`src/rtl/multicycle_control.sv`:
```
// -----------------------------------------------------------------------------
// multicycle_control
//
// Control FSM for a multicycle MIPS integer datapath. Every instruction passes
// through FETCH and DECODE. It then takes the execute, memory and writeback
// states its class needs. Datapath strobes and mux selects are decoded
// combinationally from the current state and the instruction register.
// FETCH, MEM_RD and MEM_WR stall on mem_ready. A wait-cycle watchdog sends a
// stuck memory access to FAULT. Unknown opcodes or functs also go to FAULT.
// FAULT is sticky until reset.
//
// Ports
//   clk, rst          clock (rising edge), asynchronous active-high reset
//   instruction[31:0] instruction register contents, valid from DECODE onward
//   mem_ready         memory finished the current read/write this cycle
//   alu_zero/alu_neg  ALU result flags used to resolve branches
//   IRWrite, PCWrite, PCWriteCond, MemRead, MemWrite, RegWrite   strobes
//   PCSource[1:0]     00 ALU, 01 rs (jr), 10 jump target, 11 ALUOut
//   IorD              memory address: 0 PC, 1 ALUOut
//   MemtoReg          1 = writeback from MDR
//   RegDst[1:0]       00 rd, 01 rt, 10 $31
//   ALUSrcA           0 PC, 1 rs
//   ALUSrcB[2:0]      000 rt, 001 4, 010 SExt, 011 SExt<<2, 100 ZExt,
//                     101 upper imm, 110 zero
//   ALU_ctrl[3:0]     0 nop, 1 add, 2 sub, 3 and, 4 or, 5 nor, 6 slt,
//                     7 sll, 8 srl, 9 sra
//   fault             sticky error flag
//   state[3:0]        current state (debug)
// -----------------------------------------------------------------------------
module multicycle_control #(
    parameter int WAIT_LIMIT = 15,
    parameter int CNT_W      = 4
) (
    input  logic        clk,
    input  logic        rst,
    input  logic [31:0] instruction,
    input  logic        mem_ready,
    input  logic        alu_zero,
    input  logic        alu_neg,
    output logic        IRWrite,
    output logic        PCWrite,
    output logic        PCWriteCond,
    output logic [1:0]  PCSource,
    output logic        IorD,
    output logic        MemRead,
    output logic        MemWrite,
    output logic        MemtoReg,
    output logic        RegWrite,
    output logic [1:0]  RegDst,
    output logic        ALUSrcA,
    output logic [2:0]  ALUSrcB,
    output logic [3:0]  ALU_ctrl,
    output logic        fault,
    output logic [3:0]  state
);

    typedef enum logic [3:0] {
        FETCH    = 4'd0,
        DECODE   = 4'd1,
        EXEC_R   = 4'd2,
        EXEC_I   = 4'd3,
        MEM_ADDR = 4'd4,
        MEM_RD   = 4'd5,
        MEM_WR   = 4'd6,
        WB_MEM   = 4'd7,
        WB_ALU   = 4'd8,
        BRANCH   = 4'd9,
        JUMP     = 4'd10,
        FAULT    = 4'd11
    } state_t;

    // Opcodes
    localparam logic [5:0] OP_SPECIAL = 6'h00;
    localparam logic [5:0] OP_REGIMM  = 6'h01;
    localparam logic [5:0] OP_J       = 6'h02;
    localparam logic [5:0] OP_JAL     = 6'h03;
    localparam logic [5:0] OP_BEQ     = 6'h04;
    localparam logic [5:0] OP_BNE     = 6'h05;
    localparam logic [5:0] OP_BGTZ    = 6'h07;
    localparam logic [5:0] OP_ADDI    = 6'h08;
    localparam logic [5:0] OP_ADDIU   = 6'h09;
    localparam logic [5:0] OP_SLTI    = 6'h0A;
    localparam logic [5:0] OP_ANDI    = 6'h0C;
    localparam logic [5:0] OP_ORI     = 6'h0D;
    localparam logic [5:0] OP_LUI     = 6'h0F;
    localparam logic [5:0] OP_LW      = 6'h23;
    localparam logic [5:0] OP_SW      = 6'h2B;

    // R-type funct codes
    localparam logic [5:0] F_SLL  = 6'h00;
    localparam logic [5:0] F_SRL  = 6'h02;
    localparam logic [5:0] F_SRA  = 6'h03;
    localparam logic [5:0] F_JR   = 6'h08;
    localparam logic [5:0] F_ADD  = 6'h20;
    localparam logic [5:0] F_ADDU = 6'h21;
    localparam logic [5:0] F_SUB  = 6'h22;
    localparam logic [5:0] F_SUBU = 6'h23;
    localparam logic [5:0] F_AND  = 6'h24;
    localparam logic [5:0] F_OR   = 6'h25;
    localparam logic [5:0] F_NOR  = 6'h27;
    localparam logic [5:0] F_SLT  = 6'h2A;

    // ALU operations
    localparam logic [3:0] ALU_NOP = 4'b0000;
    localparam logic [3:0] ALU_ADD = 4'b0001;
    localparam logic [3:0] ALU_SUB = 4'b0010;
    localparam logic [3:0] ALU_AND = 4'b0011;
    localparam logic [3:0] ALU_OR  = 4'b0100;
    localparam logic [3:0] ALU_NOR = 4'b0101;
    localparam logic [3:0] ALU_SLT = 4'b0110;
    localparam logic [3:0] ALU_SLL = 4'b0111;
    localparam logic [3:0] ALU_SRL = 4'b1000;
    localparam logic [3:0] ALU_SRA = 4'b1001;

    // ALU B operand selects
    localparam logic [2:0] B_RT    = 3'b000;
    localparam logic [2:0] B_FOUR  = 3'b001;
    localparam logic [2:0] B_SEXT  = 3'b010;
    localparam logic [2:0] B_SEXT2 = 3'b011;
    localparam logic [2:0] B_ZEXT  = 3'b100;
    localparam logic [2:0] B_UPPER = 3'b101;
    localparam logic [2:0] B_ZERO  = 3'b110;

    localparam bit             TIMEOUT_EN = (WAIT_LIMIT != 0);
    localparam logic [CNT_W-1:0] LIMIT    = CNT_W'(WAIT_LIMIT);
    localparam logic [CNT_W-1:0] CNT_ONE  = CNT_W'(1);
    localparam logic [CNT_W-1:0] CNT_MAX  = {CNT_W{1'b1}};

    state_t           state_reg, state_next;
    logic [CNT_W-1:0] wait_cnt_reg, wait_cnt_next;

    // Instruction fields
    logic [5:0] opcode;
    logic [5:0] funct;
    logic [4:0] rt;
    logic       is_nop;
    logic       is_jr;
    logic       is_r_type;

    assign opcode    = instruction[31:26];
    assign funct     = instruction[5:0];
    assign rt        = instruction[20:16];
    assign is_nop    = (instruction == 32'd0);
    assign is_jr     = (funct == F_JR);
    assign is_r_type = (opcode == OP_SPECIAL);

    // R-type ALU decode
    logic       r_valid;
    logic [3:0] r_ctrl;

    always_comb begin
        r_valid = 1'b1;
        r_ctrl  = ALU_NOP;
        case (funct)
            F_SLL:         r_ctrl = ALU_SLL;
            F_SRL:         r_ctrl = ALU_SRL;
            F_SRA:         r_ctrl = ALU_SRA;
            F_ADD, F_ADDU: r_ctrl = ALU_ADD;
            F_SUB, F_SUBU: r_ctrl = ALU_SUB;
            F_AND:         r_ctrl = ALU_AND;
            F_OR:          r_ctrl = ALU_OR;
            F_NOR:         r_ctrl = ALU_NOR;
            F_SLT:         r_ctrl = ALU_SLT;
            default:       r_valid = 1'b0;
        endcase
    end

    // I-type ALU decode
    logic       i_valid;
    logic [2:0] i_srcb;
    logic [3:0] i_ctrl;

    always_comb begin
        i_valid = 1'b1;
        i_srcb  = B_RT;
        i_ctrl  = ALU_NOP;
        case (opcode)
            OP_ANDI:           begin i_srcb = B_ZEXT;  i_ctrl = ALU_AND; end
            OP_ORI:            begin i_srcb = B_ZEXT;  i_ctrl = ALU_OR;  end
            OP_SLTI:           begin i_srcb = B_SEXT;  i_ctrl = ALU_SLT; end
            OP_ADDI, OP_ADDIU: begin i_srcb = B_SEXT;  i_ctrl = ALU_ADD; end
            OP_LUI:            begin i_srcb = B_UPPER; i_ctrl = ALU_ADD; end
            default:           i_valid = 1'b0;
        endcase
    end

    // Branch condition resolved from the ALU flags of rs - rt (or rs - 0)
    logic br_taken;

    always_comb begin
        br_taken = 1'b0;
        case (opcode)
            OP_BEQ:    br_taken = alu_zero;
            OP_BNE:    br_taken = !alu_zero;
            OP_BGTZ:   br_taken = !alu_neg && !alu_zero;
            OP_REGIMM: br_taken = !alu_neg;
            default:   br_taken = 1'b0;
        endcase
    end

    // The watchdog trips only once the counter already holds the limit and
    // memory is still not ready. A ready on that same cycle still completes.
    logic timeout;
    assign timeout = TIMEOUT_EN && !mem_ready && (wait_cnt_reg == LIMIT);

    // State register
    always_ff @(posedge clk or posedge rst) begin
        if (rst) begin
            state_reg    <= FETCH;
            wait_cnt_reg <= '0;
        end else begin
            state_reg    <= state_next;
            wait_cnt_reg <= wait_cnt_next;
        end
    end

    // Next-state logic
    always_comb begin
        state_next = state_reg;
        case (state_reg)
            FETCH: begin
                if (mem_ready)    state_next = DECODE;
                else if (timeout) state_next = FAULT;
            end
            DECODE: begin
                case (opcode)
                    OP_SPECIAL: begin
                        if (is_nop)       state_next = FETCH;
                        else if (is_jr)   state_next = JUMP;
                        else if (r_valid) state_next = EXEC_R;
                        else              state_next = FAULT;
                    end
                    OP_REGIMM:                 state_next = (rt == 5'd1) ? BRANCH : FAULT;
                    OP_BEQ, OP_BNE, OP_BGTZ:   state_next = BRANCH;
                    OP_J, OP_JAL:              state_next = JUMP;
                    OP_LW, OP_SW:              state_next = MEM_ADDR;
                    default:                   state_next = i_valid ? EXEC_I : FAULT;
                endcase
            end
            EXEC_R, EXEC_I: state_next = WB_ALU;
            MEM_ADDR:       state_next = (opcode == OP_SW) ? MEM_WR : MEM_RD;
            MEM_RD: begin
                if (mem_ready)    state_next = WB_MEM;
                else if (timeout) state_next = FAULT;
            end
            MEM_WR: begin
                if (mem_ready)    state_next = FETCH;
                else if (timeout) state_next = FAULT;
            end
            WB_MEM, WB_ALU, BRANCH, JUMP: state_next = FETCH;
            FAULT:          state_next = FAULT;
            default:        state_next = FAULT;
        endcase
    end

    // Wait counter: zeroed on any state change so every memory state starts
    // counting from 0. It saturates so a disabled watchdog never wraps.
    logic waiting;
    assign waiting = ((state_reg == FETCH) || (state_reg == MEM_RD) ||
                      (state_reg == MEM_WR)) && !mem_ready;

    always_comb begin
        wait_cnt_next = wait_cnt_reg;
        if (state_next != state_reg)
            wait_cnt_next = '0;
        else if (waiting && (wait_cnt_reg != CNT_MAX))
            wait_cnt_next = wait_cnt_reg + CNT_ONE;
    end

    // Output decode
    always_comb begin
        IRWrite     = 1'b0;
        PCWrite     = 1'b0;
        PCWriteCond = 1'b0;
        PCSource    = 2'b00;
        IorD        = 1'b0;
        MemRead     = 1'b0;
        MemWrite    = 1'b0;
        MemtoReg    = 1'b0;
        RegWrite    = 1'b0;
        RegDst      = 2'b00;
        ALUSrcA     = 1'b0;
        ALUSrcB     = B_RT;
        ALU_ctrl    = ALU_NOP;
        fault       = 1'b0;

        case (state_reg)
            FETCH: begin
                MemRead  = 1'b1;
                ALUSrcB  = B_FOUR;
                ALU_ctrl = ALU_ADD;
                IRWrite  = mem_ready;
                PCWrite  = mem_ready;
            end
            DECODE: begin
                ALUSrcB  = B_SEXT2;
                ALU_ctrl = ALU_ADD;
            end
            EXEC_R: begin
                ALUSrcA  = 1'b1;
                ALUSrcB  = B_RT;
                ALU_ctrl = r_ctrl;
            end
            EXEC_I: begin
                ALUSrcA  = 1'b1;
                ALUSrcB  = i_srcb;
                ALU_ctrl = i_ctrl;
            end
            MEM_ADDR: begin
                ALUSrcA  = 1'b1;
                ALUSrcB  = B_SEXT;
                ALU_ctrl = ALU_ADD;
            end
            MEM_RD: begin
                MemRead = 1'b1;
                IorD    = 1'b1;
            end
            MEM_WR: begin
                MemWrite = 1'b1;
                IorD     = 1'b1;
            end
            WB_MEM: begin
                RegWrite = 1'b1;
                MemtoReg = 1'b1;
                RegDst   = 2'b01;
            end
            WB_ALU: begin
                RegWrite = 1'b1;
                RegDst   = is_r_type ? 2'b00 : 2'b01;
            end
            BRANCH: begin
                ALUSrcA     = 1'b1;
                ALU_ctrl    = ALU_SUB;
                PCSource    = 2'b11;
                ALUSrcB     = ((opcode == OP_BEQ) || (opcode == OP_BNE)) ? B_RT : B_ZERO;
                PCWriteCond = br_taken;
            end
            JUMP: begin
                PCWrite = 1'b1;
                if (is_r_type) begin
                    PCSource = 2'b01;
                end else begin
                    PCSource = 2'b10;
                    if (opcode == OP_JAL) begin
                        // PC already holds PC+4; pass it through the ALU into $31
                        RegWrite = 1'b1;
                        RegDst   = 2'b10;
                        ALUSrcB  = B_ZERO;
                        ALU_ctrl = ALU_ADD;
                    end
                end
            end
            FAULT: begin
                fault = 1'b1;
            end
            default: begin
                fault = 1'b1;
            end
        endcase

        // Nothing may strobe while reset is held, even though the state
        // register already reads FETCH.
        if (rst) begin
            IRWrite     = 1'b0;
            PCWrite     = 1'b0;
            PCWriteCond = 1'b0;
            PCSource    = 2'b00;
            IorD        = 1'b0;
            MemRead     = 1'b0;
            MemWrite    = 1'b0;
            MemtoReg    = 1'b0;
            RegWrite    = 1'b0;
            RegDst      = 2'b00;
            ALUSrcA     = 1'b0;
            ALUSrcB     = B_RT;
            ALU_ctrl    = ALU_NOP;
            fault       = 1'b0;
        end
    end

    assign state = state_reg;

endmodule

```
`config.mk`:
```
export PLATFORM = asap7
export DESIGN_NAME = multicycle_control
export DESIGN_NICKNAME = d
export VERILOG_FILES = /design/src/rtl/multicycle_control.sv
export SDC_FILE = /design/constraint.sdc
export NUM_CORES = 1
export LEC_CHECK = 0
export BUFFER_PORTS_ARGS = -buffer_cell BUFx2_ASAP7_75t_R
export CAP_MARGIN = 20
export CORE_ASPECT_RATIO = 1.5
export CORE_MARGIN = 2
export CORE_UTILIZATION = 28
export CORNER = TC
export CTS_BUF_LIST = BUFx4_ASAP7_75t_R
export CTS_CLUSTER_SIZE = 30
export DETAILED_ROUTE_END_ITERATION = 16
export PLACE_DENSITY = 0.54
export SYNTH_ARGS = -nofsm -noshare
export SYNTH_HDL_FRONTEND = slang
export SYNTH_SLANG_ARGS = --single-unit
```
`constraint.sdc`:
```
# times in ps, capacitances in fF
create_clock -name clk -period 400 [get_ports clk]
set_input_delay 40 -clock clk [delete_from_list [all_inputs] [get_ports clk]]
set_output_delay 40 -clock clk [all_outputs]
set_load 0.5 [all_outputs]
```
`asap7_excerpts/config.mk`:
```
# Some lines of asap7/config.mk
# The design's config.mk overrides what is set with ?=.
export DONT_USE_CELLS          = *x1p*_ASAP7* *xp*_ASAP7*
export DONT_USE_CELLS          += SDF* ICG*
export IO_PLACER_H             ?= M4
export IO_PLACER_V             ?= M5
export MIN_ROUTING_LAYER       ?= M2
export MIN_CLK_ROUTING_LAYER   ?= M4
export MAX_ROUTING_LAYER       ?= M7
```
`asap7_excerpts/tech.lef`:
```
# Some lines of asap7/lef/asap7_tech_1x_201209.lef
LAYER M1
  TYPE ROUTING ;
  DIRECTION VERTICAL ;
  PITCH 0.036 ;
  WIDTH 0.018 ;
END M1
LAYER M2
  TYPE ROUTING ;
  DIRECTION HORIZONTAL ;
  WIDTH 0.018 ;
  PITCH 0.045 0.036 ;
END M2
LAYER M3
  TYPE ROUTING ;
  DIRECTION VERTICAL ;
  PITCH 0.036 ;
  WIDTH 0.018 ;
END M3
LAYER M4
  TYPE ROUTING ;
  DIRECTION HORIZONTAL ;
  PITCH 0.048 ;
  WIDTH 0.024 ;
END M4
LAYER M5
  TYPE ROUTING ;
  DIRECTION VERTICAL ;
  PITCH 0.048 ;
  WIDTH 0.024 ;
END M5
LAYER M6
  TYPE ROUTING ;
  DIRECTION HORIZONTAL ;
  PITCH 0.064 ;
  WIDTH 0.032 ;
END M6
LAYER M7
  TYPE ROUTING ;
  DIRECTION VERTICAL ;
  PITCH 0.064 ;
  WIDTH 0.032 ;
  TYPE ROUTING ;
  DIRECTION VERTICAL ;
END M7
# Some lines of asap7/lef/asap7sc7p5t_28_R_1x_220121a.lef
SITE asap7sc7p5t
  CLASS CORE ;
  SIZE 0.054 BY 0.270 ;
END asap7sc7p5t
```
`asap7_excerpts/setRC.tcl`:
```
# Some lines of asap7/setRC.tcl
# Resistance in kohm and capacitance in fF, per um of wire. Final timing uses extracted values instead.
set_layer_rc -layer M2 -resistance 4.62311E-02 -capacitance 1.84542E-01
set_layer_rc -layer M3 -resistance 3.63251E-02 -capacitance 1.53955E-01
set_layer_rc -layer M4 -resistance 2.03083E-02 -capacitance 1.89434E-01
set_layer_rc -layer M5 -resistance 1.93005E-02 -capacitance 1.71593E-01
set_layer_rc -layer M6 -resistance 1.18619E-02 -capacitance 1.76146E-01
set_layer_rc -layer M7 -resistance 1.25311E-02 -capacitance 1.47030E-01
set_wire_rc -signal -resistance 3.23151E-02 -capacitance 1.73323E-01
set_wire_rc -clock -resistance 5.13971E-02 -capacitance 1.44549E-01
```
`asap7_excerpts/cells.lib`:
```
/* An excerpt, not the whole library; the values are those that the flow read. Cells: for some kinds
   of gate, the type with the most total area after synthesis (run 1). It also covers part of the
   worst setup path after layout (run 1). Some of that path's arcs have their delay table, in full.
   Further tables are examples, with their first few index points only. All files have the units and
   conditions of the first. Other cells, attributes and tables are omitted. */
/* asap7/lib/NLDM/asap7sc7p5t_INVBUF_RVT_TT_nldm_220122.lib.gz */
library (asap7sc7p5t_INVBUF_RVT_TT_nldm_211120) {
  delay_model : table_lookup;
  capacitive_load_unit (1,ff);
  leakage_power_unit : "1pW";
  time_unit : "1ps";
  voltage_unit : "1V";
  input_threshold_pct_fall : 50;
  input_threshold_pct_rise : 50;
  nom_temperature : 25;
  nom_voltage : 0.7;
  output_threshold_pct_fall : 50;
  output_threshold_pct_rise : 50;
  slew_lower_threshold_pct_fall : 10;
  slew_lower_threshold_pct_rise : 10;
  slew_upper_threshold_pct_fall : 90;
  slew_upper_threshold_pct_rise : 90;
  operating_conditions (PVT_0P7V_25C) {
    process : 1;
    temperature : 25;
    voltage : 0.7;
  }
  lu_table_template (delay_template_7x7_x1) {
    variable_1 : input_net_transition;
    variable_2 : total_output_net_capacitance;
  }
  cell (BUFx3_ASAP7_75t_R) {
    area : 0.08748;
    pin (Y) {
      direction : output;
      function : "A";
      timing () {
        related_pin : "A";
        timing_sense : positive_unate;
        timing_type : combinational;
        cell_rise (delay_template_7x7_x1) {
          index_1 ("5, 10, 20, 40, 80, 160, 320");
          index_2 ("1.44, 2.88, 5.76, 11.52, 23.04, 46.08, 92.16");
          values ( \
            "15.3359, 17.743, 21.9643, 29.8402, 45.2127, 75.7325, 136.685", \
            "17.108, 19.5031, 23.7218, 31.6066, 46.9681, 77.5072, 138.462", \
            "20.3993, 22.7706, 26.961, 34.7612, 50.1283, 80.6707, 141.619", \
            "25.6271, 28.069, 32.3295, 40.228, 55.5787, 85.9752, 146.954", \
            "32.6833, 35.2581, 39.5581, 47.4627, 62.842, 93.3083, 154.336", \
            "41.9449, 44.8229, 49.3642, 57.2867, 72.6131, 103.187, 164.469", \
            "53.6869, 56.99, 62.0785, 70.2437, 85.4655, 115.86, 176.886" \
          );
        }
      }
    }
    pin (A) {
      direction : input;
      capacitance : 0.62959;
    }
  }
}
/* asap7/lib/NLDM/asap7sc7p5t_OA_RVT_TT_nldm_211120.lib.gz */
library (asap7sc7p5t_OA_RVT_TT_nldm_211120) {
  cell (OA21x2_ASAP7_75t_R) {
    area : 0.10206;
    leakage_power () {
      value : 177.822;
    }
    pin (Y) {
      direction : output;
      function : "(A1 * B) + (A2 * B)";
    }
    pin (A1) {
      direction : input;
      capacitance : 0.554684;
    }
    pin (A2) {
      direction : input;
      capacitance : 0.584891;
    }
    pin (B) {
      direction : input;
      capacitance : 0.572654;
    }
  }
}
/* asap7/lib/NLDM/asap7sc7p5t_SEQ_RVT_TT_nldm_220123.lib */
library (asap7sc7p5t_SEQ_RVT_TT_nldm_220123) {
  power_lut_template (passive_power_template_7x1) {
    variable_1 : input_transition_time;
  }
  cell (DFFASRHQNx1_ASAP7_75t_R) {
    area : 0.37908;
    leakage_power () {
      value : 288.555;
    }
    pin (QN) {
      direction : output;
      function : "IQN";
    }
    pin (CLK) {
      direction : input;
      capacitance : 0.462899;
      internal_power () {
        when : "(!D * !RESETN * !SETN * !QN)";
        rise_power (passive_power_template_7x1) {
          index_1 ("5, 10");
          values ( \
            "0.267014, 0.264108" \
          );
        }
      }
    }
    pin (D) {
      direction : input;
      capacitance : 0.561679;
    }
    pin (RESETN) {
      direction : input;
      capacitance : 0.73979;
    }
    pin (SETN) {
      direction : input;
      capacitance : 1.07945;
    }
    ff (IQN,IQNN) {
      clear : "!SETN";
      clocked_on : "CLK";
      next_state : "!D";
      preset : "!RESETN";
    }
  }
}
/* asap7/lib/NLDM/asap7sc7p5t_SIMPLE_RVT_TT_nldm_211120.lib.gz */
library (asap7sc7p5t_SIMPLE_RVT_TT_nldm_211120) {
  lu_table_template (delay_template_7x7_x1) {
    variable_1 : input_net_transition;
    variable_2 : total_output_net_capacitance;
  }
  cell (NAND2x1_ASAP7_75t_R) {
    area : 0.08748;
    leakage_power () {
      value : 91.2355;
    }
    pin (Y) {
      direction : output;
      function : "(!A) + (!B)";
    }
    pin (A) {
      direction : input;
      capacitance : 0.990183;
    }
    pin (B) {
      direction : input;
      capacitance : 0.990331;
    }
  }
  cell (OR4x1_ASAP7_75t_R) {
    area : 0.10206;
    leakage_power () {
      value : 88.8269;
    }
    pin (Y) {
      direction : output;
      function : "(A) + (B) + (C) + (D)";
      timing () {
        related_pin : "D";
        timing_sense : positive_unate;
        timing_type : combinational;
        cell_fall (delay_template_7x7_x1) {
          index_1 ("5, 10, 20, 40, 80, 160, 320");
          index_2 ("0.72, 1.44, 2.88, 5.76, 11.52, 23.04, 46.08");
          values ( \
            "36.674, 40.7448, 47.3437, 58.3922, 78.1093, 115.792, 190.54", \
            "37.6846, 41.7428, 48.3407, 59.393, 79.099, 116.809, 191.546", \
            "39.549, 43.6281, 50.2253, 61.2706, 80.98, 118.685, 193.412", \
            "42.9612, 47.0284, 53.5922, 64.6341, 84.3385, 122.039, 196.768", \
            "47.8582, 52.0525, 58.8766, 70.0989, 89.9795, 127.712, 202.461", \
            "54.7942, 59.236, 66.3184, 77.8726, 98.0583, 136.125, 210.858", \
            "65.7483, 70.5089, 78.165, 90.1969, 110.737, 148.931, 224.166" \
          );
        }
      }
    }
    pin (A) {
      direction : input;
      capacitance : 0.596175;
    }
    pin (B) {
      direction : input;
      capacitance : 0.551855;
    }
    pin (C) {
      direction : input;
      capacitance : 0.547777;
    }
    pin (D) {
      direction : input;
      capacitance : 0.567232;
    }
  }
}
```
Yosys cells after proc, flatten, opt, wreduce, memory -nomap -nowiden
Cells that the tools add are included.
- register bits after elaboration: 8
- bits in latches: 0
- RAM bits: 0
- memory bits (read-only): 0
- input bits: 37
- output and inout bits: 25
- logic and storage cells: 134
- memories kept: 0
- $add $sub $neg: 1
- $mul: 0
- divide/modulo/power cells: 0
- order comparisons: 0
- eq/ne operators: 39
- shift-type cells: 0
- mux-type cells: 59
- bitwise logic cells: 0
- reductions and logical operators: 33
- operator list (cell ; number):
    6-bit == test, second input constant ; 10
    4-bit 2-to-1 mux ; 11
    6-bit by 4-bit == test with 1-bit output, second input constant ; 7
    4-bit case mux with 5 select lines ; 2
    4-bit case mux with 9 select lines ; 1
    32-bit zero test ; 1
    4-bit case mux with 7 select lines ; 1
    1-bit 2-to-1 mux ; 25
    6-bit by 2-bit == test with 1-bit output, second input constant ; 4
    11-bit OR reduction ; 2
    6-bit by 3-bit == test with 1-bit output, second input constant ; 3
    3-bit case mux with 6 select lines ; 1
    2-bit OR reduction ; 9
    4-bit by 3-bit == test with 1-bit output, second input constant ; 4
    4-bit == test, second input constant ; 4
    2-bit 2-to-1 mux ; 7
    6-bit zero test ; 2
    3-bit 2-to-1 mux ; 4
    3-bit case mux with 4 select lines ; 1
    3-bit OR reduction ; 4
    3-bit case mux with 3 select lines ; 1
    4-bit by 2-bit == test with 1-bit output, second input constant ; 2
    4-bit OR reduction ; 2
    6-bit by 1-bit == test with 1-bit output, second input constant ; 1
    other kinds (15) ; 23

Depth between registers and ports, before layout
Gate-level depths: netlist (run 1).
- depth in word-level cells: 10
- depth in mapped cells: 8
- gate-level depth less buffers: 7

Least setup slack after synthesis (run 1)
No wires, ideal clock.
- path kind: register -> register
- start point: register state_reg[1], in the netlist state[1]
- end point: register wait_cnt_reg[1]
- arrival time: 284.2 ps
- slack: 96.1 ps
- cell stages (with the launch flop): 8
- path buffers: 1
- cells stage by stage: DFFASRHQNx1 -> BUFx2 -> OR4x1 -> AO32x1 -> OA221x2 -> NAND2x1 -> OA21x2 -> AND3x2
- word-level cells in the longest chain between the ends: 6
- ends and longest elaborated chain (what ; RTL line ; text):
    start: declaration ; 129 ; state_t state_reg, state_next;
    start signal: assignment ; 212 ; state_reg <= state_next;
    parallel branches: the longest is 6 deep, another holds 4-bit case mux with 7 select lines ; - ;
    end signal: assignment ; 213 ; wait_cnt_reg <= wait_cnt_next;
    end: declaration ; 130 ; logic [CNT_W-1:0] wait_cnt_reg, wait_cnt_next;
Several ways; the timed one is not identified.
A chain may end at the register's enable or synchronous reset.

Final worst setup path (run 1)
- start point: register state_reg[1], in the netlist state[1]
- end point: output ALUSrcB[1]
- word-level cells in the longest chain between the ends: 3
- ends and longest elaborated chain (what ; RTL line ; text):
    4-bit == test (tied with other cells) ; 287 ; case (state_reg)
    3-bit case mux with 6 select lines * ; 287 ;
    3-bit 2-to-1 mux * ; 363 ; if (rst) begin
    end: declaration ; 51 ; output logic [2:0] ALUSrcB,
Every way passes the cells marked *; elsewhere a longest branch is shown, timed or not.

Use of the excerpt's cells after synthesis (run 1)
- cells by type (cell type ; number ; area (µm²)):
    DFFASRHQNx1 ; 8 ; 3.033
    OR4x1 ; 21 ; 2.143
    NAND2x1 ; 16 ; 1.400
    OA21x2 ; 13 ; 1.327
    BUFx3 ; 6 ; 0.525
    types not in the excerpt (35) ; 169 ; 16.767
    all cells ; 233 ; 25.194

Worst setup path after layout (run 1), arc by arc
Extracted parasitics: loads include the wires, and delays are computed at the effective capacitance, not at the whole load.
- path kind: register -> output
- launch clock arrival: 47.7 ps
- arcs (cell type ; arc ; edge in and out ; input wire delay (ps) ; input slew (ps) ; fanout ; load capacitance (fF) ; arc delay (ps)):
    DFFASRHQNx1 ; CLK to QN ; rise to rise ; 0.0 ; 15.6 ; 6 ; 6.95 ; 87.3
    BUFx3 ; A to Y ; rise to rise ; 0.9 ; 75.7 ; 9 ; 6.33 ; 39.3
    OR3x1 ; B to Y ; rise to rise ; 0.5 ; 24.7 ; 5 ; 3.31 ; 30.1
    INVx1 ; A to Y ; rise to fall ; 0.3 ; 33.3 ; 3 ; 1.82 ; 17.9
    AND2x2 ; A to Y ; fall to fall ; 0.1 ; 20.5 ; 3 ; 2.13 ; 26.9
    AND3x1 ; C to Y ; fall to fall ; 0.3 ; 12.6 ; 1 ; 0.61 ; 17.5
    OR4x1 ; D to Y ; fall to fall ; 0.0 ; 8.0 ; 1 ; 0.80 ; 37.7
    AND2x2 ; B to Y ; fall to fall ; 0.1 ; 14.6 ; 1 ; 0.65 ; 20.7
    BUFx2 ; A to Y ; fall to fall ; 0.1 ; 11.1 ; 1 ; 0.82 ; 19.2
- arrival time: 346.8 ps
- required time: 360.0 ps
- slack: 13.2 ps

==> results of run 1 <==
[routing by layer]
metal  vias up  track usage (%)  share of wire [%]
M7           -                0                  0
M2        1298             9.23                 33
M5           0             1.07                2.9
M3         171             11.9                 54
M6           0                0                  0
M4          31             2.08                9.8
M1         965                -                  -
[worst max-delay path: cells and delay by family, from the launching register on]
| family | cells | cell delay (ps) |
|---|---|---|
| AND/OR/NAND/NOR | 5 | 133 |
| buffers and inverters | 3 | 76 |
| flip-flops | 1 | 87 |
[logic make-up (layout without fill, tap and decap cells)]
family          count (synthesis)  after routing  synth area share, %
flops                           8              8                 12.0
fa+ha+maj                       1              1                0.521
xor+xnor                        8              8                 5.15
other cells                     1              8                0.174
compound gates                 56             56                 27.4
simple gates                  117            117                 44.6
buf+inv                        42             96                 10.2
[final timing paths]
check	start	end	slack [ps]
min in group asynchronous	rst	state[1]	51
setup / recovery	state[1]	ALUSrcB[1]	13
hold / removal	instruction[30]	state[2]	41
setup reg to reg	state[2]	wait_cnt_reg[0]	53
max in group asynchronous	rst	state[0]	311
hold reg to reg	wait_cnt_reg[3]	wait_cnt_reg[3]	73
[layout make-up]
| type | instances | area, um2 | share of cell area, % |
|---|---|---|---|
| Sequential cell | 8 | 3.03 | 9.53 |
| Tap cell | 84 | 2.45 | 7.70 |
| Tie cell | 8 | 0.350 | 1.10 |
| Multi-Input combinational cell | 182 | 19.6 | 61.5 |
| Clock buffer | 3 | 0.306 | 0.962 |
| Inverter | 27 | 1.24 | 3.90 |
| Timing Repair Buffer | 66 | 4.88 | 15.4 |
[cells in the mapped netlist, drive strengths merged (3+ instances only)]
cell type and n:
INV 27, OR4 21, AND3 16, NAND2 16, BUF 15, AND2 13
NOR2 13, OA21 13, OR2 12, OR3 11, AO21 10, DFFASRHQN 8
OA211 7, OR5 7, XNOR2 6, AO32 5, OA31 5, AOI21 4
OAI21 4, AND5 3
[where the power goes]
group          switching, mW  leakage [nW]  internal [mW]
Clock                0.00954         0.358         0.0135
Sequential                 0          1.32         0.0155
Combinational         0.0156          27.5         0.0125
==> flow_metrics.tcl, run 1 <==
set metrics [dict create \
    period_needed_ps 387 \
    cts-buffers-inserted 3 \
    n_antenna_cell 0 \
    skew_pair_late_insertion_delay_ps 48 \
    critical_path_s_largest_stage_delay_ps 87 \
    post_synth_top_area_share_pct 12.0 \
    dp_slack_ps 61.6 \
    fp.coreArea_um2 87.0 \
    tritoncts "built" \
    grt-ovfl-total 0 \
    detail_route.first_pass.iterations 4 \
    layout_common_cells "BUFx2_ASAP7_75t_R, INVx1_ASAP7_75t_R, OR4x1_ASAP7_75t_R, NAND2x1_ASAP7_75t_R" \
    gp_routability_congestion 0.580 \
    final.hold.worst_slack_ps 40.8 \
    timing.critical_path.mode_cell "AND2x2_ASAP7_75t_R" \
    synth-seq-area-share_pct 12.0 \
    power_density_nw_per_um2 2100 \
    critical_path.cell_chain "BUFx3, OR3x1, INVx1, AND2x2, AND3x1, OR4x1, AND2x2, BUFx2" \
    routed_wirelength_um 788 \
    die_height_um 15.6 \
    vdd_drop_max_uv 542 \
    post-cts-setup-buffers 0 \
    largest_net_degree_at_the_start_of_global_routing 21 \
    maxSlewViolCount 0 \
    ant_nets 0 \
    synth-seq-cells 8 \
    final_hold_vios 0 \
    drive_gt1_share_pct 46.6 \
    final_common_cell "BUFx2_ASAP7_75t_R" \
    cp-end-kind "output port" \
    grtUsageTotal_pct 5.07 \
    period_utilization_post_route_pct 96.7 \
    filler_cell_count_in_the_final_layout 492 \
    final_core_util_pct 36.6 \
    setup_slack_after_layout_ps 13.2 \
    synth-warning-count 1 \
    synthDistinctLibCells 40 \
    final-setup-viol-count 0 \
    htreeDepth 1 \
    worst_setup_path_start_kind "flip-flop" \
    route.detailed.wl_per_inst_um 2.08 \
    timing.slew.headroom_pct 58.4 \
    wl_m2_um 260 \
    grt_first_pass_wirelength_um 1220 \
    run_status "finished, final reports clean" \
    synthArstFlopShare_pct 100 \
    postSynth.topFlopCell "DFFASRHQNx1_ASAP7_75t_R" \
    min_delay_path_depth 3 \
    drc 0 \
    mappedNetlistArea_um2 25.2 \
    clock_tree.root_cell "BUFx4_ASAP7_75t_R" \
    hold_class "in -> reg" \
    io_buffer_count 61 \
    total_power_mw 0.0667 \
    post-synth-top-area-cell "DFFASRHQNx1_ASAP7_75t_R" \
    ioPinCount 62 \
    crit_fanout 9 \
    worst-endpoint-required_ps 360 \
    finalClockSkew_ps 2.59 \
    r2r.worst_path.cells 7 \
    clk_transition_reported_paths_ps 16 \
    synth_cells 233 \
    max_freq_ghz 2.59 \
    rsz0062_at_grt "no" \
    synthesis.area_per_instance_um2 0.108 \
    slowest_stage "DFFASRHQNx1_ASAP7_75t_R" \
    total_leakage_power_nw 29.1 \
    placedInstanceArea_um2 31.5 \
    num_vias 2465 \
    crit_arrival_ps 347 \
    post_synthesis_to_final_layout_area_growth_pct 26.3 \
    die_w_um 11.7 \
    routed_via_density 6.52 \
    ctsResizeCount 0 \
    initialDrtViolationCount 76 \
    initial_utilization_pct 29.0 \
    timing.setup.critical_path_class "reg -> out" \
    first_global_vias 2362 \
    cts_max_path_buffers 2 \
    routed_m3_length_um 427 \
    ys_top_cells_by_area "DFFASRHQNx1_ASAP7_75t_R, OR4x1_ASAP7_75t_R, NAND2x1_ASAP7_75t_R, OA21x2_ASAP7_75t_R, AND2x2_ASAP7_75t_R" \
    holdBufCountCts 0 \
    m4_wirelength_um 77 \
    fp.dieArea_um2 183 \
    finalInstanceArea_um2 31.8 \
    max_cap_viol_count 0 \
    worst_slew_pin_slew_ps 133 \
    num_rows 42 \
    numClockSinks 8 \
    layoutNonFillerInstCount 378 \
    layout.nets 333 \
    dpl.hpwl_um 669 \
    fin_tns_setup_ps 0 \
    place_inst 375 \
]
No activity file was read; power rests on OpenSTA's default activity.
==> inputs of run 2 (changes only) <==
==> constraint.sdc (replaced) <==
# times in ps, capacitances in fF
create_clock -name clk -period 420 [get_ports clk]
set_input_delay 42 -clock clk [delete_from_list [all_inputs] [get_ports clk]]
set_output_delay 42 -clock clk [all_outputs]
set_load 0.5 [all_outputs]
==> flow_metrics.tcl, run 2 (synthesis results as in run 1) <==
set metrics [dict create \
    run_status "finished, final reports clean" \
    grt_first_pass_wirelength_um 1190 \
    power_density_nw_per_um2 1970 \
    power.share.clock_pct 33.7 \
    ctsResizeCount 0 \
    total_power_mw 0.0625 \
    num_vias 2461 \
    worst_slew_pin_slew_ps 128 \
    rsz0062_at_grt "no" \
    fin_tns_setup_ps 0 \
    post_synthesis_to_final_layout_area_growth_pct 25.9 \
    ioPinCount 62 \
    r2r.worst_path.cells 7 \
    tritoncts "built" \
    routed_wirelength_um 763 \
    first_global_vias 2335 \
    timing.setup.critical_path_class "reg -> out" \
    fp.coreArea_um2 87.0 \
    num_rows 42 \
    worst-endpoint-required_ps 378 \
    timing.slew.headroom_pct 60.0 \
    final_common_cell "BUFx2_ASAP7_75t_R" \
    dpl.hpwl_um 650 \
    skew_pair_late_insertion_delay_ps 47 \
    drive_gt1_share_pct 46.4 \
    io_buffer_count 61 \
    maxSlewViolCount 0 \
    crit_fanout 14 \
    fp.dieArea_um2 183 \
    largest_net_degree_at_the_start_of_global_routing 17 \
    power.sequential.fraction_pct 23.7 \
    worst_r2r_endpoint "wait_cnt_reg[1]" \
    numClockSinks 8 \
    max_freq_ghz 2.49 \
    p_sw_mw 0.0229 \
    worst_setup_path_start_kind "flip-flop" \
    vdd_drop_max_uv 410 \
    clock_tree.root_cell "BUFx4_ASAP7_75t_R" \
    period_needed_ps 402 \
    p_comb_share_pct 42.6 \
    n_antenna_cell 0 \
    power.switching_fraction_pct 36.7 \
    die_height_um 15.6 \
    holdBufCountCts 0 \
    routed_via_density 6.53 \
    power.internal_mw 0.0395 \
    route.detailed.wl_per_inst_um 2.02 \
    timing.hold.worst_endpoint "state[2]" \
    layout.nets 332 \
    initial_utilization_pct 29.0 \
    drc 0 \
    filler_cell_count_in_the_final_layout 491 \
    htreeDepth 1 \
    cts-buffers-inserted 3 \
    multiInputGateArea_um2 19.6 \
    hold_class "in -> reg" \
    gp_routability_congestion 0.567 \
    max_cap_viol_count 0 \
    timing.rr.start "state[1]" \
    clk_transition_reported_paths_ps 14 \
    total_leakage_power_nw 28.9 \
    layout_common_cells "BUFx2_ASAP7_75t_R, INVx1_ASAP7_75t_R, OR4x1_ASAP7_75t_R, NAND2x1_ASAP7_75t_R" \
    detail_route.first_pass.iterations 4 \
    area_taken_by_flip_flops_and_latches_um2 3.03 \
    ant_nets 0 \
    finalClockSkew_ps 1.69 \
    final-setup-viol-count 0 \
    die_w_um 11.7 \
    grtUsageTotal_pct 4.93 \
    cp-end-kind "output port" \
    min_delay_path_depth 3 \
    period_utilization_post_route_pct 95.8 \
    cts_max_path_buffers 2 \
    grt-ovfl-total 0 \
    crit_arrival_ps 360 \
    hp-start "instruction[30]" \
    final_hold_vios 0 \
    worst-r2r-setup-slack_ps 53 \
    initialDrtViolationCount 87 \
    post-cts-setup-buffers 0 \
]
run 2: changes by cell type in the layout (fill, tap and decap cells not counted):
cell               delta
BUFx3_ASAP7_75t_R     -1
run 2: per-layer routing:
layer	part of all wire, %	wire length [um]	vias up	GRT usage, %
M1	-	-	962	-
M2	34	257	1308	9.25
M3	53	403	162	11.1
M4	10	80	29	2.28
M5	2.9	22	0	1.07
M6	0	0	0	0
M7	0	0	-	0
run 2: final cells by class:
cell class,instances,area share (%)
Timing Repair Buffer,65,15.1
Multi-Input combinational cell,182,61.6
Clock buffer,3,0.965
Tie cell,8,1.10
Inverter,27,3.91
Tap cell,84,7.72
Sequential cell,8,9.56
run 2: worst max-delay path: stages, from the launching register on:
cell,delay [ps]
DFFASRHQNx1_ASAP7_75t_R,109
INVx3_ASAP7_75t_R,39
OR4x1_ASAP7_75t_R,42
INVx1_ASAP7_75t_R,15
AO21x1_ASAP7_75t_R,26
OR4x1_ASAP7_75t_R,39
AND2x2_ASAP7_75t_R,21
BUFx2_ASAP7_75t_R,20
run 2: worst max-delay path by stage:
stage          depth (start not counted)  slack [ps]  startpoint         endpoint
3_5_place_dp                           7          63    state[1]  wait_cnt_reg[3]
4_1_cts                                7          20    state[1]       ALUSrcB[1]
3_3_place_gp                           7          69    state[1]  wait_cnt_reg[0]
5_1_grt                                7           8    state[1]       ALUSrcB[1]
6_report                               7          18    state[1]       ALUSrcB[1]
2_1_floorplan                          7         116    state[1]  wait_cnt_reg[1]
run 2: stage by stage:
step | instances | instance area, um2 | utilization (%) | hold WS (ps) | setup WS [ps]
2_1_floorplan | 240 | 25.5 | - | 60.2 | 116
3_3_place_gp | 374 | 31.4 | 36.1 | 72.2 | 69.2
3_5_place_dp | 374 | 31.4 | 36.1 | 74.3 | 63.4
4_1_cts | 377 | 31.7 | 36.5 | 43.4 | 19.5
5_1_grt | 377 | 31.7 | 36.5 | 46.1 | 7.79
6_report | 377 | 31.7 | 36.5 | 44.5 | 17.8
run 2: power groups by stage:
stage                     Sequential, mW  Combinational [mW]  Clock, mW
final                             0.0148              0.0266     0.0210
after global routing              0.0148              0.0281     0.0221
after CTS                         0.0148              0.0266     0.0212
after detailed placement          0.0152              0.0266          0
after global placement            0.0152              0.0265          0
after floorplan                   0.0152              0.0190          0
==> inputs of run 3 (changes only) <==
==> constraint.sdc (replaced) <==
# times in ps, capacitances in fF
create_clock -name clk -period 470 [get_ports clk]
set_input_delay 47 -clock clk [delete_from_list [all_inputs] [get_ports clk]]
set_output_delay 47 -clock clk [all_outputs]
set_load 0.5 [all_outputs]
==> flow_metrics.tcl, run 3 (synthesis results as in run 1) <==
set metrics [dict create \
    timing.setup.critical_path_class "reg -> out" \
    num_rows 42 \
    critical_path_s_largest_stage_delay_ps 96 \
    final_hold_vios 0 \
    rsz0062_at_grt "no" \
    routed_wirelength_um 759 \
    fin_tns_setup_ps 0 \
    skew_pair_late_insertion_delay_ps 46 \
    clk_transition_reported_paths_ps 13 \
    die_height_um 15.6 \
    critical_path.cell_chain "INVx2, OR3x1, INVx1, AND2x2, AND3x1, OR4x1, AND2x2, BUFx2" \
    worst_setup_path_start_kind "flip-flop" \
    ant_nets 0 \
    total_leakage_power_nw 28.5 \
    htreeDepth 1 \
    fp.coreArea_um2 87.0 \
    power_density_nw_per_um2 1760 \
    vdd_drop_max_uv 376 \
    crit_arrival_ps 365 \
    final_core_util_pct 36.3 \
    cts_max_path_buffers 2 \
    m4_wirelength_um 76 \
    post-cts-setup-buffers 0 \
    grtUsageTotal_pct 4.89 \
    detail_route.first_pass.iterations 4 \
    numClockSinks 8 \
    wl_m2_um 258 \
    num_vias 2406 \
    grt_first_pass_wirelength_um 1190 \
    clock_tree.root_cell "BUFx4_ASAP7_75t_R" \
    cts-buffers-inserted 3 \
    finalClockSkew_ps 0.994 \
    first_global_vias 2307 \
    timing.slew.headroom_pct 55.5 \
    layoutNonFillerInstCount 375 \
    routed_via_density 6.42 \
    die_w_um 11.7 \
    layout.nets 330 \
    fp.dieArea_um2 183 \
    dpl.hpwl_um 649 \
    slowest_stage "DFFASRHQNx1_ASAP7_75t_R" \
    routed.top_layer "M5" \
    filler_cell_count_in_the_final_layout 485 \
    crit_fanout 12 \
    gp_routability_congestion 0.579 \
    drive_gt1_share_pct 46.0 \
    final.hold.worst_slack_ps 47.0 \
    initialDrtViolationCount 90 \
    ctsResizeCount 0 \
    max_freq_ghz 2.43 \
    drc 0 \
    route.detailed.wl_per_inst_um 2.02 \
    worst_slew_pin_slew_ps 142 \
    largest_net_degree_at_the_start_of_global_routing 19 \
    period_utilization_post_route_pct 87.6 \
    initial_utilization_pct 29.0 \
    max_cap_viol_count 0 \
    n_antenna_cell 0 \
    layout_common_cells "BUFx2_ASAP7_75t_R, INVx1_ASAP7_75t_R, OR4x1_ASAP7_75t_R, NAND2x1_ASAP7_75t_R" \
    place_inst 372 \
    cp-end-kind "output port" \
    period_needed_ps 412 \
    ioPinCount 62 \
    grt-ovfl-total 0 \
    maxSlewViolCount 0 \
    final_common_cell "BUFx2_ASAP7_75t_R" \
    hold_class "in -> reg" \
    tritoncts "built" \
    timing.critical_path.mode_cell "AND2x2_ASAP7_75t_R" \
    routed_m3_length_um 400 \
    post_synthesis_to_final_layout_area_growth_pct 25.2 \
    holdBufCountCts 0 \
    run_status "finished, final reports clean" \
    worst-endpoint-required_ps 423 \
    io_buffer_count 61 \
    final-setup-viol-count 0 \
]
[run 3: cell count changes in the layout (fill, tap and decap cells not counted), sizes merged]
cell | before | now
BUF | 68 | 66
[run 3: metrics by stage]
step / power (mW) / cell area (um2) / worst slack, ps
6_report: 0.0556 / 31.6 / 58.3
5_1_grt: 0.0582 / 31.6 / 46.6
4_1_cts: 0.0560 / 31.6 / 59.5
3_5_place_dp: 0.0373 / 31.2 / 105
3_3_place_gp: 0.0372 / 31.2 / 107
2_1_floorplan: 0.0305 / 25.5 / 166
[run 3: final timing paths]
kind	start	to	slack (ps)	cells after the start
worst min-delay path	instruction[30]	state[2]	47	3
worst max-delay path	state[3]	ALUSrcB[1]	58	8
min in group asynchronous	rst	state[3]	58	2
max in group asynchronous	rst	state[2]	379	2
worst min register to register	wait_cnt_reg[3]	wait_cnt_reg[3]	73	2
worst max register to register	state[0]	wait_cnt_reg[0]	101	7
[run 3: cell type report]
cell class | count | area [um2] | area share [%]
Tap cell | 84 | 2.45 | 7.76
Multi-Input combinational cell | 182 | 19.6 | 62.0
Clock buffer | 3 | 0.306 | 0.970
Tie cell | 8 | 0.350 | 1.11
Timing Repair Buffer | 63 | 4.62 | 14.6
Sequential cell | 8 | 3.03 | 9.61
Inverter | 27 | 1.24 | 3.93
[run 3: report_power, final]
part           total [mW]  internal [mW]  switching [mW]
clock              0.0187         0.0114         0.00724
combinational      0.0237         0.0106          0.0130
sequential         0.0133         0.0132               0
total              0.0556         0.0353          0.0203
[run 3: per-layer routing]
metal,track usage (%),vias to the layer above
M1,-,958
M2,9.46,1273
M3,10.9,149
M4,2.01,26
M5,1.20,0
M6,0,0
M7,0,-
[run 3: critical path, delay by kind of cell (launching register included)]
family                 cells  cell delay, ps
buffers and inverters      3              80
DFF                        1              96
and+or+nand+nor            5             139
